## src/rtl/activation_cache.sv

```systemverilog
// Activation history buffer: stores accepted vectors in a circular buffer and
// emits four dilated taps (oldest to newest) one cycle after each accepted sample.
module activation_cache #(
  parameter int unsigned W        = 16,
  parameter int unsigned D        = 16,
  parameter int unsigned DILATION = 1
) (
  input  logic                  clk,
  input  logic                  rst,
  input  logic                  clear,
  input  logic signed [D*W-1:0] packed_in,
  input  logic                  in_v,
  output logic                  in_ready,
  output logic signed [D*W-1:0] packed_a0,
  output logic signed [D*W-1:0] packed_a1,
  output logic signed [D*W-1:0] packed_a2,
  output logic signed [D*W-1:0] packed_a3,
  output logic                  out_v,
  output logic                  primed
);

  localparam int unsigned DEPTH = 3 * DILATION + 1;
  localparam int unsigned AW    = (DEPTH > 1) ? $clog2(DEPTH) : 1;
  localparam int unsigned FW    = AW + 1;
  localparam int unsigned VW    = D * W;

  typedef enum logic {
    IDLE = 1'b0,
    EMIT = 1'b1
  } state_t;

  state_t          r_state;
  logic [VW-1:0]   r_mem [DEPTH];
  logic [AW-1:0]   r_wr_ptr;
  logic [FW-1:0]   r_fill;
  logic            r_primed;
  logic            r_out_v;
  logic [VW-1:0]   r_a0;
  logic [VW-1:0]   r_a1;
  logic [VW-1:0]   r_a2;
  logic [VW-1:0]   r_a3;

  logic [AW-1:0]   w_newest;
  logic [AW-1:0]   w_next_ptr;
  logic [AW-1:0]   w_idx [4];

  // Index of the slot 'back' samples older than 'newest', modulo DEPTH.
  function automatic logic [AW-1:0] tap_idx(input logic [AW-1:0] newest,
                                            input int unsigned back);
    logic [FW-1:0] s;
    s = {1'b0, newest} + FW'(DEPTH) - FW'(back);
    if (s >= FW'(DEPTH)) s = s - FW'(DEPTH);
    return s[AW-1:0];
  endfunction

  // Pointer arithmetic with explicit wrap for non-power-of-two depths.
  always_comb begin
    w_newest   = (r_wr_ptr == '0) ? AW'(DEPTH - 1) : r_wr_ptr - AW'(1);
    w_next_ptr = (r_wr_ptr == AW'(DEPTH - 1)) ? '0 : r_wr_ptr + AW'(1);
    for (int k = 0; k < 4; k++) begin
      w_idx[k] = tap_idx(w_newest, (3 - k) * DILATION);
    end
  end

  // Accept/emit FSM, history storage and registered taps; rst and clear both flush.
  always_ff @(posedge clk) begin
    if (rst || clear) begin
      r_state  <= IDLE;
      r_wr_ptr <= '0;
      r_fill   <= '0;
      r_primed <= 1'b0;
      r_out_v  <= 1'b0;
      r_a0     <= '0;
      r_a1     <= '0;
      r_a2     <= '0;
      r_a3     <= '0;
      for (int i = 0; i < DEPTH; i++) begin
        r_mem[i] <= '0;
      end
    end else begin
      r_out_v <= 1'b0;
      case (r_state)
        IDLE: begin
          if (in_v) begin
            r_mem[r_wr_ptr] <= packed_in;
            r_wr_ptr        <= w_next_ptr;
            if (r_fill != FW'(DEPTH)) r_fill <= r_fill + FW'(1);
            if (r_fill >= FW'(DEPTH - 1)) r_primed <= 1'b1;
            r_state <= EMIT;
          end
        end
        EMIT: begin
          r_a0    <= r_mem[w_idx[0]];
          r_a1    <= r_mem[w_idx[1]];
          r_a2    <= r_mem[w_idx[2]];
          r_a3    <= r_mem[w_idx[3]];
          r_out_v <= 1'b1;
          r_state <= IDLE;
        end
        default: r_state <= IDLE;
      endcase
    end
  end

  assign in_ready  = (r_state == IDLE);
  assign out_v     = r_out_v;
  assign primed    = r_primed;
  assign packed_a0 = r_a0;
  assign packed_a1 = r_a1;
  assign packed_a2 = r_a2;
  assign packed_a3 = r_a3;

endmodule

```

## config.mk

```make
export PLATFORM = ihp-sg13g2
export DESIGN_NAME = activation_cache
export DESIGN_NICKNAME = d
export VERILOG_FILES = /design/src/rtl/activation_cache.sv
export SDC_FILE = /design/constraint.sdc
export NUM_CORES = 2
export LEC_CHECK = 0
export ABC_AREA = 1
export CAP_MARGIN = 20
export CORE_ASPECT_RATIO = 0.75
export CORE_MARGIN = 17
export CORE_UTILIZATION = 30
export CTS_CLUSTER_SIZE = 7
export DETAILED_ROUTE_END_ITERATION = 16
export DONT_BUFFER_PORTS = 1
export PLACE_DENSITY = 0.53
export SKIP_LAST_GASP = 1
export SLEW_MARGIN = 20
export SYNTH_ARGS = -nofsm -noshare
export SYNTH_HDL_FRONTEND = slang
export SYNTH_SLANG_ARGS = --single-unit
```

## constraint.sdc

```tcl
create_clock -name clk -period 3.12 [get_ports clk]
set_clock_uncertainty 0.2 [all_clocks]
set_input_delay 0.156 -clock clk [delete_from_list [all_inputs] [get_ports clk]]
set_output_delay 0.156 -clock clk [all_outputs]
set_load 0.1 [all_outputs]
```

==> summary.md <==
| Metric | Value |
|---|---|
| Top_reg_cell synth | `dfrbpq_1` |
| Post-synthesis sequential area ratio | `0.483` |
| Num rows | `190` |
| Hold Crit Class | `reg -> reg` |
| Max layer used | `Metal5` |
| Worst-margin pin slew | `756 ps` |
| Leakage Power | `28.5 uW` |
| GR Overflow Total | `0` |
| Gate Count Post-Synth | `15,200` |
| Final Hold Viols | `0` |
| Outcome | `finished with violations` |
| Clock transition at path regs | `20 ps` |
| ANT nets after route | `0` |
| Slew Limit Fails | `0` |
| Via count | `103,000` |
| Final period util | `0.980` |
| Pin count of the biggest net entering global routing | `17` |
| Drt total wl | `634,000 um` |
| WHS | `96.2 ps` |
| Reg power frac | `0.550` |
| Clock Path Buffers | `4` |
| Mapped cell area | `208,000 um2` |
| CP top delay family | `buffers and inverters` |
| Vert. Die Dim | `756 um` |
| Pint | `55,400 uW` |
| Post_cts resized | `0` |
| Switching share of power | `0.187` |
| Worst-path cell chain | `dlygate4sd3_1 -> nor2_1 -> dlygate4sd3_1 -> buf_4 -> dlygate4sd3_1 -> buf_4 -> buf_1 -> buf_1 -> buf_1 -> buf_1 -> o21ai_1 -> a21oi_1` |
| Io pins | `1,287` |
| Die ar. | `753,000 um2` |
| Failing checks | `fanout limit` |
| Antenna violations before repair | `9` |
| Inserted Clock Buffers | `363` |
| GPL Wtd Cong | `0.513` |
| Setup Viol. Count Final | `0` |
| Synth warn | `1` |
| Share of cells above drive strength 1 | `0.0449` |
| First-pass GRT wire length | `880,000 um` |
| Area Overhead vs Synth | `20.6%` |
| Drt drc | `0` |
| 1st-iter DRT viols | `5,684` |
| Die Wd | `996 um` |
| Vias in the first global route | `103,000` |
| Final Critical Period | `3060 ps` |
| GRT Util Overall | `0.104` |
| Initial core utilization | `0.302` |
| Crit-path max FO | `10` |
| DP Wirelength | `522,000 um` |
| Vias per cell | `5.46` |
| CP max-delay cell | `dlygate4sd3_1` |
| Synth cell types | `20` |
| WL/cell | `33.6 um` |
| Final setup TNS | `0 ps` |
| Nets | `19,100` |
| Max incr delay on CP | `570 ps` |
| Post-synth top area cell | `dfrbpq_1` |
| Critical path class | `in -> reg` |
| Max Cap Violations | `0` |
| Critical path startpoint category | `input pin` |
| Relative slew slack | `0.698` |
| Comb pwr share | `0.047` |
| Top post-synthesis cells by area | `dfrbpq_1 (48%), nand2_1 (25%), a21oi_1 (6.8%)` |
| P_sw | `12,800 uW` |
| CTS tree | `built` |
| Metal3 Wirelength | `296,000 um` |
| Fillers | `45,000` |
| Cell area power density | `271 nW/um2` |
| Metal4 Routed Length | `20,900 um` |
| I/O Buffers | `0` |
| Syn_area_per_cell | `13.7 um2` |
| Critical path arrival | `3210 ps` |
| Most frequent cells after synthesis | `nand2_1 (7,216), dfrbpq_1 (2,056), a21oi_1 (1,557)` |
| First drt pass iteration count | `6` |
| Post-synth top area share | `0.483` |
| RSZ-0062 raised after global routing | `false` |
| Clock power frac | `0.403` |
| FF+latch count, synth | `2,056` |
| Total core area | `691,000 um2` |
| CTS Root Cell | `buf_16` |
| Max-fanout violation count | `5` |
| Clk sinks | `2,056` |
| Clk Latency, worst-skew pair | `530 ps` |
| CP required | `3270 ps` |
| Routed length on Metal2 | `315,000 um` |
| FMAX | `0.327 GHz` |
| Most used cell, CP | `buf_1` |
| WP buf/inv | `9` |
| H-tree depth | `6` |
| Count leader, synth | `nand2_1` |
| Tap cells | `0` |
| Critical Path End Type | `flip-flop` |
| VDD IR-drop max | `24,200 uV` |
-- flip-flops by register name, summed over array words and instances (netlist names) --
name,cells
packed_a2,256
r_fill,3
packed_a1,256
primed,1
r_mem,1024
packed_a3,256
r_state,1
out_v,1
r_wr_ptr,2
packed_a0,256
-- through the flow --
| stage | power [uW] | instance area, um2 | util | cells | setup WS (ps) |
|---|---|---|---|---|---|
| floorplan | 39600 | 223000 | - | 17300 | 1750 |
| global placement | 40400 | 221000 | 0.320 | 17700 | 426 |
| detailed placement | 40400 | 221000 | 0.320 | 17700 | 423 |
| CTS | 68400 | 251000 | 0.364 | 18900 | 125 |
| global route | 69900 | 251000 | 0.364 | 18900 | 11.4 |
| finish | 68200 | 251000 | 0.364 | 18900 | 60.9 |
-- timing repair --
action,CTS,global route
setup buffers,0,3
hold buffers,764,0
setup endpoints to repair,0,5
endpoints found under the hold margin,1095,0
-- worst paths after layout --
| kind | startpoint | cells past startpoint | slack [ps] | end |
|---|---|---|---|---|
| hold reg to reg | r_mem[2][130]$_SDFFCE_PN0P_ | 2 | 100 | r_mem[2][130]$_SDFFCE_PN0P_ |
| setup reg to reg | r_wr_ptr[0]$_SDFFE_PP0P_ | 10 | 460 | r_mem[1][100]$_SDFFCE_PN0P_ |
| hold / removal | r_mem[2][130]$_SDFFCE_PN0P_ | 2 | 100 | r_mem[2][130]$_SDFFCE_PN0P_ |
| setup / recovery | clear | 12 | 60 | packed_a2[136]$_SDFFE_PP0P_ |
-- power groups by stage --
| stage | logic [uW] | registers, uW | clock network, uW |
|---|---|---|---|
| floorplan | 2060 | 37600 | 0 |
| global placement | 2600 | 37800 | 0 |
| detailed placement | 2600 | 37800 | 0 |
| CTS | 3210 | 37500 | 27600 |
| global route | 3610 | 37500 | 28700 |
| finish | 3210 | 37500 | 27500 |
-- per-layer routing --
metal | up-vias | global-route usage
Metal5 | - | 0.00147
Metal4 | 46 | 0.00449
Metal3 | 2027 | 0.179
Metal2 | 47300 | 0.237
Metal1 | 53700 | -
-- kinds of logic after synthesis --
| family | Yosys count | synth area share |
|---|---|---|
| and+or+nand+nor | 8674 | 0.318 |
| buffers and inverters | 2076 | 0.0930 |
| other | 1 | 0.0000348 |
| AOI/OAI and AO/OA | 2414 | 0.105 |
| DFF | 2056 | 0.483 |
-- tightest hold or removal path: cells and delay by family (launching register included) --
kind	cells	cell delay, ps
simple gates	2	80
flops	1	180
-- placed cells by master, fill, tap and decap left out, types with 18 or more instances in the layout --
master            n
buf_4            23
dfrbpq_1       2056
nor2b_1        1076
tiehi          2056
nand2_2         253
nand2_1        7216
nor2b_2          87
dlygate4sd3_1   764
buf_2            64
a21oi_1        1557
o21ai_1         857
buf_16          389
inv_1           865
nor2_1           33
buf_1          1540
buf_8            18
-- final cells by class --
type                            count  area, um2  share of cell area
Tie cell                         2056      14900              0.0594
Clock buffer                      389      17600              0.0702
Clock inverter                      2       10.9           0.0000433
Inverter                          870       4760              0.0189
Antenna cell                        6       32.7            0.000130
Sequential cell                  2056     101000               0.401
Multi-Input combinational cell  11100      88200               0.351
Timing Repair Buffer             2409      25000              0.0994
No activity file was read; power rests on OpenSTA's default activity.
